**config.mk**
```make
export PLATFORM = asap7
export DESIGN_NAME = ly_hit_stretcher
export DESIGN_NICKNAME = d
export VERILOG_FILES = /design/src/rtl/ly_hit_stretcher.sv
export SDC_FILE = /design/constraint.sdc
export NUM_CORES = 1
export LEC_CHECK = 0
export BUFFER_PORTS_ARGS = -buffer_cell BUFx2_ASAP7_75t_R
export CAP_MARGIN = 10
export CORE_MARGIN = 1.2
export CORE_UTILIZATION = 35
export CORNER = BC
export CTS_BUF_LIST = BUFx4_ASAP7_75t_R BUFx8_ASAP7_75t_R
export CTS_CLUSTER_SIZE = 25
export DETAILED_ROUTE_END_ITERATION = 16
export SETUP_SLACK_MARGIN = 30.0
export SLEW_MARGIN = 20
export SYNTH_ARGS = -nofsm -noshare
export SYNTH_HDL_FRONTEND = slang
export SYNTH_SLANG_ARGS = --single-unit
```
**constraint.sdc**
```tcl
# times in ps, capacitances in fF
create_clock -name clk -period 970 [get_ports clk]
set_input_delay 97 -clock clk [delete_from_list [all_inputs] [get_ports clk]]
set_output_delay 97 -clock clk [all_outputs]
set_load 3 [all_outputs]
```
**src/rtl/ly_hit_stretcher.sv**
```systemverilog
// ly_hit_stretcher: per-channel pulse stretcher for one anode layer.
// Each single-cycle one-shot pulse on lyr[i] is widened to drift_delay clocks
// (0 treated as 1) so that hits from different layers overlap in time for the
// pattern finder. A retrigger reloads the window from the latest pulse.
// Also reports the per-cycle count of accepted pulses (nhit) and layer activity.
// Optional build macro: LY_HOT_MASK_EN adds a hot_mask input that blocks
// new loads on noisy channels without cutting stretches already running.
module ly_hit_stretcher #(
  parameter int CH = 96,
  parameter int WW = 4
) (
  input  logic          clk,
  input  logic          rst,
  input  logic [CH-1:0] lyr,
  input  logic          trig_stop,
  input  logic [WW-1:0] drift_delay,
`ifdef LY_HOT_MASK_EN
  input  logic [CH-1:0] hot_mask,
`endif
  output logic [CH-1:0] lys,
  output logic [6:0]    nhit,
  output logic          ly_busy
);

  localparam logic [WW-1:0] ONE = WW'(1);

  // Stretch length applied to channels loading this cycle; 0 means 1.
  logic [WW-1:0] len;
  assign len = (drift_delay == '0) ? ONE : drift_delay;

  // Accepted new pulses: trig_stop drops them outright (no deferral).
  logic [CH-1:0] load;
`ifdef LY_HOT_MASK_EN
  assign load = lyr & ~{CH{trig_stop}} & ~hot_mask;
`else
  assign load = lyr & ~{CH{trig_stop}};
`endif

  // Next-cycle activity of every channel, used for both lys and ly_busy.
  logic [CH-1:0] active_d;

  genvar gi;
  generate
    for (gi = 0; gi < CH; gi++) begin : g_ch
      logic [WW-1:0] cnt_q;
      logic [WW-1:0] cnt_d;

      // Down-counter next state: reload on pulse, otherwise count down to zero.
      always_comb begin
        cnt_d = cnt_q;
        if (load[gi]) begin
          cnt_d = len;
        end else if (cnt_q != '0) begin
          cnt_d = cnt_q - ONE;
        end
      end

      // Counter register; reset clears any stretch and discards a coincident pulse.
      always_ff @(posedge clk) begin
        if (rst) begin
          cnt_q <= '0;
        end else begin
          cnt_q <= cnt_d;
        end
      end

      assign active_d[gi] = (cnt_d != '0);
    end
  endgenerate

  // Popcount of accepted loads; registered so it lines up with the lys rising edge.
  logic [6:0] nhit_d;
  always_comb begin
    nhit_d = '0;
    for (int i = 0; i < CH; i++) begin
      nhit_d = nhit_d + 7'(load[i]);
    end
  end

  // Output registers: lys mirrors counter activity, ly_busy is its OR.
  logic [CH-1:0] lys_q;
  logic [6:0]    nhit_q;
  logic          ly_busy_q;
  always_ff @(posedge clk) begin
    if (rst) begin
      lys_q     <= '0;
      nhit_q    <= '0;
      ly_busy_q <= 1'b0;
    end else begin
      lys_q     <= active_d;
      nhit_q    <= nhit_d;
      ly_busy_q <= |active_d;
    end
  end

  assign lys     = lys_q;
  assign nhit    = nhit_q;
  assign ly_busy = ly_busy_q;

endmodule

```
==> impl_metrics.env, run 1 <==
export IMPL_path_cells="BUFx3, INVx8, BUFx6f, NAND2x1, FAx1, FAx1, FAx1, FAx1, FAx1, FAx1, FAx1, FAx1, INVx1, FAx1, OR3x1, INVx1, FAx1, MAJx2, MAJx2, OR2x2, AO21x1, AO21x1, OA21x2, NOR2x1"
export IMPL_worst_setup_path_start_kind="primary input"
export IMPL_grt_pass1_vias=28061
export IMPL_filler_cell_count=5866
export IMPL_timing_final_ws_setup_ps=77.4
export IMPL_period_share=0.920
export IMPL_fin_worst_skew_ps=5.95
export IMPL_critPathBufInv=5
export IMPL_ant_nets=0
export IMPL_fmax_ghz=1.12
export IMPL_max_slew_worst_pin_slew_ps=257
export IMPL_max_cap_violations=0
export IMPL_wl_m2_um=4520
export IMPL_cpMaxStageDelayCell="FAx1"
export IMPL_ys_warn_count=1
export IMPL_fin_setup_tns_ps=0
export IMPL_finish_net_count=3678
export IMPL_firstDrtPassIters=4
export IMPL_drive_gt1_frac=0.344
export IMPL_leakage_nw=277
export IMPL_hold_viol_final=0
export IMPL_place_gp_congestion=0.578
export IMPL_io_pins=207
export IMPL_clkTransAtPathRegs_ps=12
export IMPL_clock_root_buffer="BUFx8"
export IMPL_drv_slew=0
export IMPL_fin_crit_ps=893
export IMPL_cpMostUsedCell="FAx1"
export IMPL_via_count=31726
export IMPL_insertion_delay_ps=73
export IMPL_fin_area_sq_um=465
export IMPL_critPathTopFamily="adder cells"
export IMPL_max_vdd_ir_drop_mv=11.0
export IMPL_r2r_setup_slack_ps=674
export IMPL_setup_viol=0
export IMPL_worst_path_max_fanout=78
export IMPL_hold_path_class="reg2reg"
export IMPL_area_growth_syn_to_layout_pct=6.21
export IMPL_synth_area_leader_cell="DFFHQNx1"
export IMPL_vias_per_cell=8.20
export IMPL_synth_seq_cells=488
export IMPL_whs_ps=48.5
export IMPL_relSlewSlack=0.198
export IMPL_outcome="finished, final reports clean"
export IMPL_clk_path_buf_depth=3
export IMPL_cts_hold_buffers=0
export IMPL_synth_area_per_cell_sq_um=0.128
export IMPL_grt_max_degree=139
export IMPL_die_area_sq_um=1430
export IMPL_rsz0062_at_grt="false"
export IMPL_synth_area_leaders="DFFHQNx1 32%, OA21x2 6.2%, AO221x1 6.0%"
export IMPL_placed_cells=3756
export IMPL_endpoint_kind="flip-flop"
export IMPL_cts_made_buffers=60
export IMPL_syn_inst=3413
export IMPL_cts_resized=0
export IMPL_synth_cell_type_count=46
export IMPL_n_antenna_cell=0
export IMPL_netlist_area_sq_um=438
export IMPL_async_flop_share=0
export IMPL_slowest_delay_ps=62
export IMPL_die_y_um=37.8
export IMPL_grt_overflow_total=0
export IMPL_pre_cts_ws_ps=27.3
export IMPL_drt_iter0_markers=893
export IMPL_total_power_mw=3.87
export IMPL_postCtsSetupRepairBufs=0
export IMPL_num_rows=130
export IMPL_wl_um=11200
export IMPL_syn_nets=3598
export IMPL_fin_cells=3868
export IMPL_power_density_nw_per_um2=8310
export IMPL_dr_wl_m4_um=1050
export IMPL_grt_first_pass_wirelength_um=16400
export IMPL_seq_area_frac_synth=0.325
export IMPL_htree_levels=2
export IMPL_clock_sinks=488
export IMPL_cp_arrival_ps=949
export IMPL_die_w_um=37.8
export IMPL_crit_type="in2reg"
export IMPL_start_util=0.354
export IMPL_io_buffers=206
export IMPL_synth_top_area_share=0.325
export IMPL_final_util=0.376
export IMPL_wire_per_inst_um=2.91
export IMPL_yosys_most_used_dff="DFFHQNx1"
export IMPL_grt_use_total=0.0915
export IMPL_cp_required_ps=1026
export IMPL_dp_hpwl_um=7840
export IMPL_drcViolationCount=0
export IMPL_cts_tree="done"
export IMPL_core_area_sq_um=1240
export IMPL_wl_m3_um=5290
export IMPL_dpl_cell_area_sq_um=448
[synth_stat cells (all sizes together), types with 31 or more instances]
cell type,n
INV,494
DFFHQN,488
AND2,284
OA21,266
BUF,221
AO221,180
AO21,143
OR3,143
AND3,138
NOR2,135
AOI21,102
OA211,101
NAND2,100
FA,82
OR4,82
XOR2,80
NAND3,53
AO211,40
AND4,35
AOI211,35
OA22,33
AOI221,31
XNOR2,31
[power by group]
part	switching (mW)	internal, mW	total, mW
registers	0.0908	0.910	1.00
logic	1.01	1.14	2.16
clock network	0.297	0.414	0.711
total	1.40	2.47	3.87
[logic make-up (layout without fill, tap and decap cells)]
logic type / after synthesis / after routing / synth area share
buf+inv: 715 / 844 / 0.0901
flops: 488 / 488 / 0.325
xor+xnor: 111 / 111 / 0.0406
compound gates: 1017 / 1017 / 0.291
fa+ha+maj: 90 / 90 / 0.0406
simple gates: 992 / 992 / 0.213
[layout make-up]
type,count,area (sq um),share of cell area
clock buffers,92,15.5,0.0333
clock inverters,19,1.20,0.00257
inverters,494,21.9,0.0470
multi-input cells,2210,256,0.551
flip-flops and latches,488,142,0.306
well taps,326,9.51,0.0204
repair buffers,239,18.6,0.0401
[state kept, by name (all words and copies together), names as in the netlist]
register and cells:
g_ch.cnt_q 384, lys 96, nhit 7, ly_busy 1
[routing by layer]
| layer | up-vias | part of all wire | global-route usage |
|---|---|---|---|
| M7 | - | 0 | 0 |
| M6 | 0 | 0 | 0 |
| M5 | 0 | 0.034 | 0.0220 |
| M4 | 274 | 0.093 | 0.0247 |
| M3 | 1875 | 0.47 | 0.180 |
| M2 | 17650 | 0.40 | 0.220 |
| M1 | 11927 | - | - |
[worst min-delay path, delay by kind of cell, from the launching register on]
kind	cells	cell delay (ps)
compound gates	1	7
simple gates	1	14
flops	1	39
[path summary, 6_finish.rpt]
| path | endpoint | start | cells past startpoint |
|---|---|---|---|
| min reg2reg | g_ch[60].cnt_q[3] | g_ch[60].cnt_q[3] | 2 |
| max | nhit[6] | trig_stop | 24 |
| min | g_ch[60].cnt_q[3] | g_ch[60].cnt_q[3] | 2 |
| max reg2reg | ly_busy | g_ch[11].cnt_q[0] | 8 |
[cell usage in the layout, fill, tap and decap left out, drive strengths merged, types with 12 or more instances in the layout]
cell    instances
AND2          284
AOI221         31
NOR2          135
OAI21          14
BUF           331
AO21          143
AND3          138
AND4           35
OA211         101
NAND3          53
INV           513
AOI21         102
AO221         180
AO32           22
OR3           143
OA21          266
XNOR2          31
OR5            12
OAI22          27
AOI211         35
DFFHQN        488
NAND2         100
OR4            82
OA22           33
AO211          40
FA             82
AOI22          13
XOR2           80
No activity file was read; power rests on OpenSTA's default activity.
==> run 2, diff against run 1 <==
--- a/config.mk
+++ b/config.mk
@@ -7,12 +7,15 @@
 export LEC_CHECK = 0
 export BUFFER_PORTS_ARGS = -buffer_cell BUFx2_ASAP7_75t_R
 export CAP_MARGIN = 10
+export CELL_PAD_IN_SITES_DETAIL_PLACEMENT = 0
+export CELL_PAD_IN_SITES_GLOBAL_PLACEMENT = 1
 export CORE_MARGIN = 1.2
 export CORE_UTILIZATION = 35
 export CORNER = BC
 export CTS_BUF_LIST = BUFx4_ASAP7_75t_R BUFx8_ASAP7_75t_R
 export CTS_CLUSTER_SIZE = 25
 export DETAILED_ROUTE_END_ITERATION = 16
+export PLACE_DENSITY_LB_ADDON = 0.1
 export SETUP_SLACK_MARGIN = 30.0
 export SLEW_MARGIN = 20
 export SYNTH_ARGS = -nofsm -noshare
==> run 2 against run 1 <==
Against the previous run: power is 1.7% higher; clock power grew 7.0%; combinational power barely moved; setup slack got worse by 12 ps; largest cell class unchanged.
==> impl_metrics.env, run 2 (synthesis results as in run 1) <==
export IMPL_max_vdd_ir_drop_mv=11.2
export IMPL_use_m2=0.234
export IMPL_num_rows=130
export IMPL_regMostFlops="g_ch.cnt_q"
export IMPL_slowest_delay_ps=65
export IMPL_ant_nets=0
export IMPL_total_power_mw=3.93
export IMPL_io_pins=207
export IMPL_area_growth_syn_to_layout_pct=6.73
export IMPL_clkTransAtPathRegs_ps=11
export IMPL_dr_wl_m4_um=989
export IMPL_postCtsSetupRepairBufs=0
export IMPL_cpMostUsedCell="FAx1"
export IMPL_cpMaxStageDelayCell="FAx1"
export IMPL_fin_setup_tns_ps=0
export IMPL_htree_levels=3
export IMPL_busiest_layer="M2"
export IMPL_drt_iter0_markers=876
export IMPL_die_area_sq_um=1430
export IMPL_placed_cells=3759
export IMPL_period_share=0.932
export IMPL_final_common_cell="DFFHQNx1"
export IMPL_wl_m2_um=5000
export IMPL_leakage_nw=279
export IMPL_io_buffers=206
export IMPL_fin_crit_ps=904
export IMPL_hold_path_class="reg2reg"
export IMPL_start_util=0.354
export IMPL_grt_max_degree=147
export IMPL_fin_worst_skew_ps=5.09
export IMPL_die_y_um=37.8
export IMPL_whs_ps=49.0
export IMPL_wl_m3_um=5860
export IMPL_m3_usage=0.201
export IMPL_cts_hold_buffers=0
export IMPL_via_count=32435
export IMPL_rsz0062_at_grt="false"
export IMPL_endpoint_kind="flip-flop"
export IMPL_worst_setup_path_start_kind="primary input"
export IMPL_grt_use_m4=0.0252
export IMPL_finish_net_count=3690
export IMPL_wl_um=12200
export IMPL_grt_first_pass_wirelength_um=17600
export IMPL_relSlewSlack=0.194
export IMPL_insertion_delay_ps=72
export IMPL_place_gp_congestion=0.584
export IMPL_crit_type="in2reg"
export IMPL_outcome="finished, final reports clean"
export IMPL_drv_slew=0
export IMPL_cts_made_buffers=68
export IMPL_final_cell_mix="488 x DFFHQNx1, 484 x INVx1, 283 x AND2x2"
export IMPL_cts_resized=0
export IMPL_firstDrtPassIters=6
export IMPL_largest_register_ffs=384
export IMPL_hold_viol_final=0
export IMPL_core_area_sq_um=1240
export IMPL_max_cap_violations=0
export IMPL_clock_sinks=488
export IMPL_cp_arrival_ps=960
export IMPL_pre_cts_ws_ps=4.73
export IMPL_clock_root_buffer="BUFx8"
export IMPL_max_slew_worst_pin_slew_ps=258
export IMPL_fin_area_sq_um=468
export IMPL_grt_overflow_total=0
export IMPL_grt_use_total=0.0996
export IMPL_cp_required_ps=1026
export IMPL_fmax_ghz=1.11
export IMPL_worst_path_max_fanout=77
export IMPL_clk_path_buf_depth=3
export IMPL_wire_per_inst_um=3.15
export IMPL_drive_gt1_frac=0.346
export IMPL_cts_tree="done"
export IMPL_die_w_um=37.8
export IMPL_dpl_cell_area_sq_um=449
export IMPL_power_density_nw_per_um2=8410
export IMPL_timing_final_ws_setup_ps=65.6
export IMPL_vias_per_cell=8.36
export IMPL_n_antenna_cell=0
export IMPL_grt_pass1_vias=29288
export IMPL_fin_cells=3878
export IMPL_drcViolationCount=0
export IMPL_dp_hpwl_um=8430
export IMPL_setup_viol=0
export IMPL_final_util=0.377
## run 2: changes by cell type in the layout (fill, tap and decap cells not counted)
cell and delta:
BUFx8 +4, BUFx4 +9, INVx3 +1, BUFx16f +1, INVx2 -9, CKINVDCx5p33 +1
BUFx6f +3
## run 2: worst max-delay path: cells and delay by family
kind	cells	cell delay, ps
AO/OA/AOI/OAI	3	42
adder cells (fa/ha/maj)	12	541
buffers and inverters	8	171
AND/OR/NAND/NOR	4	83
## run 2: power by group
part,switching (mW),internal (mW),leakage (nW)
sequential,0.0912,0.910,78.5
clock,0.308,0.453,15.3
combinational,1.02,1.15,185
total,1.42,2.51,279
## run 2: layout make-up
type                    instances  area [sq um]
fillers                      5884           772
multi-input cells            2210           256
flip-flops and latches        488           142
inverters                     494          21.9
repair buffers                243          19.4
clock buffers                 105          17.1
well taps                     326          9.51
clock inverters                12          1.06
## run 2: final timing paths
check / start / end / slack, ps / cells after the start
worst max register to register: g_ch[25].cnt_q[0] / ly_busy / 671 / 8
worst min register to register: g_ch[60].cnt_q[3] / g_ch[60].cnt_q[3] / 49 / 2
worst min-delay path: g_ch[60].cnt_q[3] / g_ch[60].cnt_q[3] / 49 / 2
worst max-delay path: trig_stop / nhit[6] / 66 / 27
## run 2: routing by layer
metal / up-vias / share of wire
M1: 11950 / -
M6: 0 / 0
M2: 18206 / 0.41
M4: 307 / 0.081
M3: 1966 / 0.48
M7: - / 0
M5: 6 / 0.031
==> run 3, diff against run 2 <==
--- a/config.mk
+++ b/config.mk
@@ -5,7 +5,6 @@
 export SDC_FILE = /design/constraint.sdc
 export NUM_CORES = 1
 export LEC_CHECK = 0
-export BUFFER_PORTS_ARGS = -buffer_cell BUFx2_ASAP7_75t_R
 export CAP_MARGIN = 10
 export CELL_PAD_IN_SITES_DETAIL_PLACEMENT = 0
 export CELL_PAD_IN_SITES_GLOBAL_PLACEMENT = 1
@@ -15,6 +14,7 @@
 export CTS_BUF_LIST = BUFx4_ASAP7_75t_R BUFx8_ASAP7_75t_R
 export CTS_CLUSTER_SIZE = 25
 export DETAILED_ROUTE_END_ITERATION = 16
+export DONT_BUFFER_PORTS = 1
 export PLACE_DENSITY_LB_ADDON = 0.1
 export SETUP_SLACK_MARGIN = 30.0
 export SLEW_MARGIN = 20
==> run 3 against run 2 <==
Against the previous run: core utilization down 1.2 points; register-to-register slack gained 3 ps; combinational power down 2%; power shrank 2.2%; critical path type unchanged; sequential power about the same; global-route usage barely moved; flip-flop and latch count did not move; largest power group unchanged; hold slack worse by 21 ps.
==> impl_metrics.env, run 3 (synthesis results as in run 1) <==
export IMPL_grt_max_degree=168
export IMPL_cp_required_ps=1028
export IMPL_num_rows=130
export IMPL_grt_pass1_vias=28255
export IMPL_outcome="finished, final reports clean"
export IMPL_grt_first_pass_wirelength_um=17500
export IMPL_drv_slew=0
export IMPL_p_clk_frac=0.188
export IMPL_regMostFlops="g_ch.cnt_q"
export IMPL_final_common_cell="DFFHQNx1"
export IMPL_cts_made_buffers=66
export IMPL_power_switching_mw=1.39
export IMPL_clock_root_buffer="BUFx8"
export IMPL_p_comb_frac=0.551
export IMPL_firstDrtPassIters=4
export IMPL_timing_final_ws_setup_ps=53.3
export IMPL_grt_overflow_total=0
export IMPL_ant_nets=0
export IMPL_leakage_nw=270
export IMPL_hold_viol_final=0
export IMPL_wire_per_inst_um=3.34
export IMPL_dp_hpwl_um=8310
export IMPL_finish_net_count=3490
export IMPL_final_cell_mix="488 x DFFHQNx1, 484 x INVx1, 283 x AND2x2"
export IMPL_worst_path_max_fanout=92
export IMPL_placed_cells=3554
export IMPL_io_buffers=0
export IMPL_core_area_sq_um=1240
export IMPL_cpMostUsedCell="FAx1"
export IMPL_start_util=0.354
export IMPL_endpoint_kind="flip-flop"
export IMPL_relSlewSlack=0.0174
export IMPL_cpMaxStageDelayCell="FAx1"
export IMPL_clock_sinks=488
export IMPL_largest_register_ffs=384
export IMPL_fin_worst_skew_ps=5.90
export IMPL_max_vdd_ir_drop_mv=9.71
export IMPL_cts_tree="done"
export IMPL_htree_levels=3
export IMPL_die_area_sq_um=1430
export IMPL_rsz0062_at_grt="false"
export IMPL_insertion_delay_ps=75
export IMPL_max_slew_worst_pin_slew_ps=314
export IMPL_clkTransAtPathRegs_ps=11
export IMPL_worst_setup_path_start_kind="primary input"
export IMPL_fin_cells=3673
export IMPL_crit_type="in2reg"
export IMPL_cp_arrival_ps=974
export IMPL_pre_cts_ws_ps=2.67
export IMPL_slowest_delay_ps=69
export IMPL_swShare=0.361
export IMPL_grt_use_total=0.0996
export IMPL_seqPwrFrac=0.261
export IMPL_drive_gt1_frac=0.306
export IMPL_area_growth_syn_to_layout_pct=3.38
export IMPL_clk_path_buf_depth=3
export IMPL_wl_um=12300
export IMPL_n_antenna_cell=0
export IMPL_fin_crit_ps=917
export IMPL_intPower_mw=2.46
export IMPL_filler_cell_count=5771
export IMPL_io_pins=207
export IMPL_place_gp_congestion=0.578
export IMPL_drcViolationCount=0
export IMPL_vias_per_cell=8.62
export IMPL_die_y_um=37.8
export IMPL_hold_path_class="in2reg"
export IMPL_power_density_nw_per_um2=8490
export IMPL_via_count=31664
export IMPL_setup_viol=0
export IMPL_max_cap_violations=0
export IMPL_drt_iter0_markers=971
export IMPL_die_w_um=37.8
export IMPL_period_share=0.945
export IMPL_cts_hold_buffers=0
export IMPL_fmax_ghz=1.09
run 3: cell types whose count changed in the layout (fill, tap and decap cells not counted), moves of 2 or more:
| cell | previous run | this run |
|---|---|---|
| BUFx24 | 0 | 2 |
| BUFx8 | 88 | 81 |
| BUFx3 | 25 | 31 |
| BUFx6f | 11 | 8 |
| BUFx2 | 204 | 0 |
run 3: what timing repair did:
item,4_1_cts,5_1_grt
setup endpoints to repair,0,1
setup buffers,0,4
resized for setup,0,6
run 3: cell type report:
class	instances	area [sq um]	share of cell area
inverters	494	22.1	0.0489
flip-flops and latches	488	142	0.314
repair inverters	1	0.117	0.000257
well taps	326	9.51	0.0210
repair buffers	44	5.72	0.0126
clock buffers	99	16.0	0.0353
clock inverters	11	0.744	0.00164
multi-input cells	2210	257	0.566
run 3: worst paths after layout:
kind / from / slack, ps / endpoint / depth (start not counted)
worst max-delay path: trig_stop / 53 / nhit[6] / 30
worst min-delay path: rst / 28 / g_ch[80].cnt_q[3] / 1
worst max register to register: g_ch[17].cnt_q[0] / 674 / ly_busy / 8
worst min register to register: g_ch[68].cnt_q[3] / 49 / g_ch[68].cnt_q[3] / 2
run 3: critical path, delay by kind of cell:
kind / cells / cell delay, ps
buffers and inverters: 11 / 183
AOI/OAI and AO/OA: 3 / 42
adders and majority gates: 12 / 495
and+or+nand+nor: 4 / 84
run 3: layer usage:
metal / vias to the layer above / wire length (um) / part of all wire / GRT usage
M4: 313 / 1300 / 0.11 / 0.0392
M3: 2121 / 5650 / 0.46 / 0.192
M1: 11543 / - / - / -
M5: 2 / 559 / 0.046 / 0.0334
M2: 17685 / 4760 / 0.39 / 0.224
M7: - / 0 / 0 / 0
M6: 0 / 0 / 0 / 0
run 3: power groups by stage:
stage               clock network (mW)  registers (mW)  logic, mW
finish                           0.724            1.00       2.12
global route                     0.766            1.01       2.20
CTS                              0.738            1.00       2.11
detailed placement                   0            1.02       2.10
global placement                     0            1.02       2.10
floorplan                            0           0.998       2.01
run 3: metrics by stage:
stage | hold slack, ps | power (mW) | util | setup TNS [ps] | instance area, sq um
2_1_floorplan | 46.5 | 3.01 | - | 0 | 438
3_3_place_gp | 47.9 | 3.12 | 0.350 | -12.2 | 434
3_5_place_dp | 48.1 | 3.13 | 0.350 | 0 | 434
4_1_cts | 16.7 | 3.85 | 0.364 | 0 | 451
5_1_grt | 21.9 | 3.97 | 0.365 | 0 | 453
6_report | 28.3 | 3.85 | 0.365 | 0 | 453
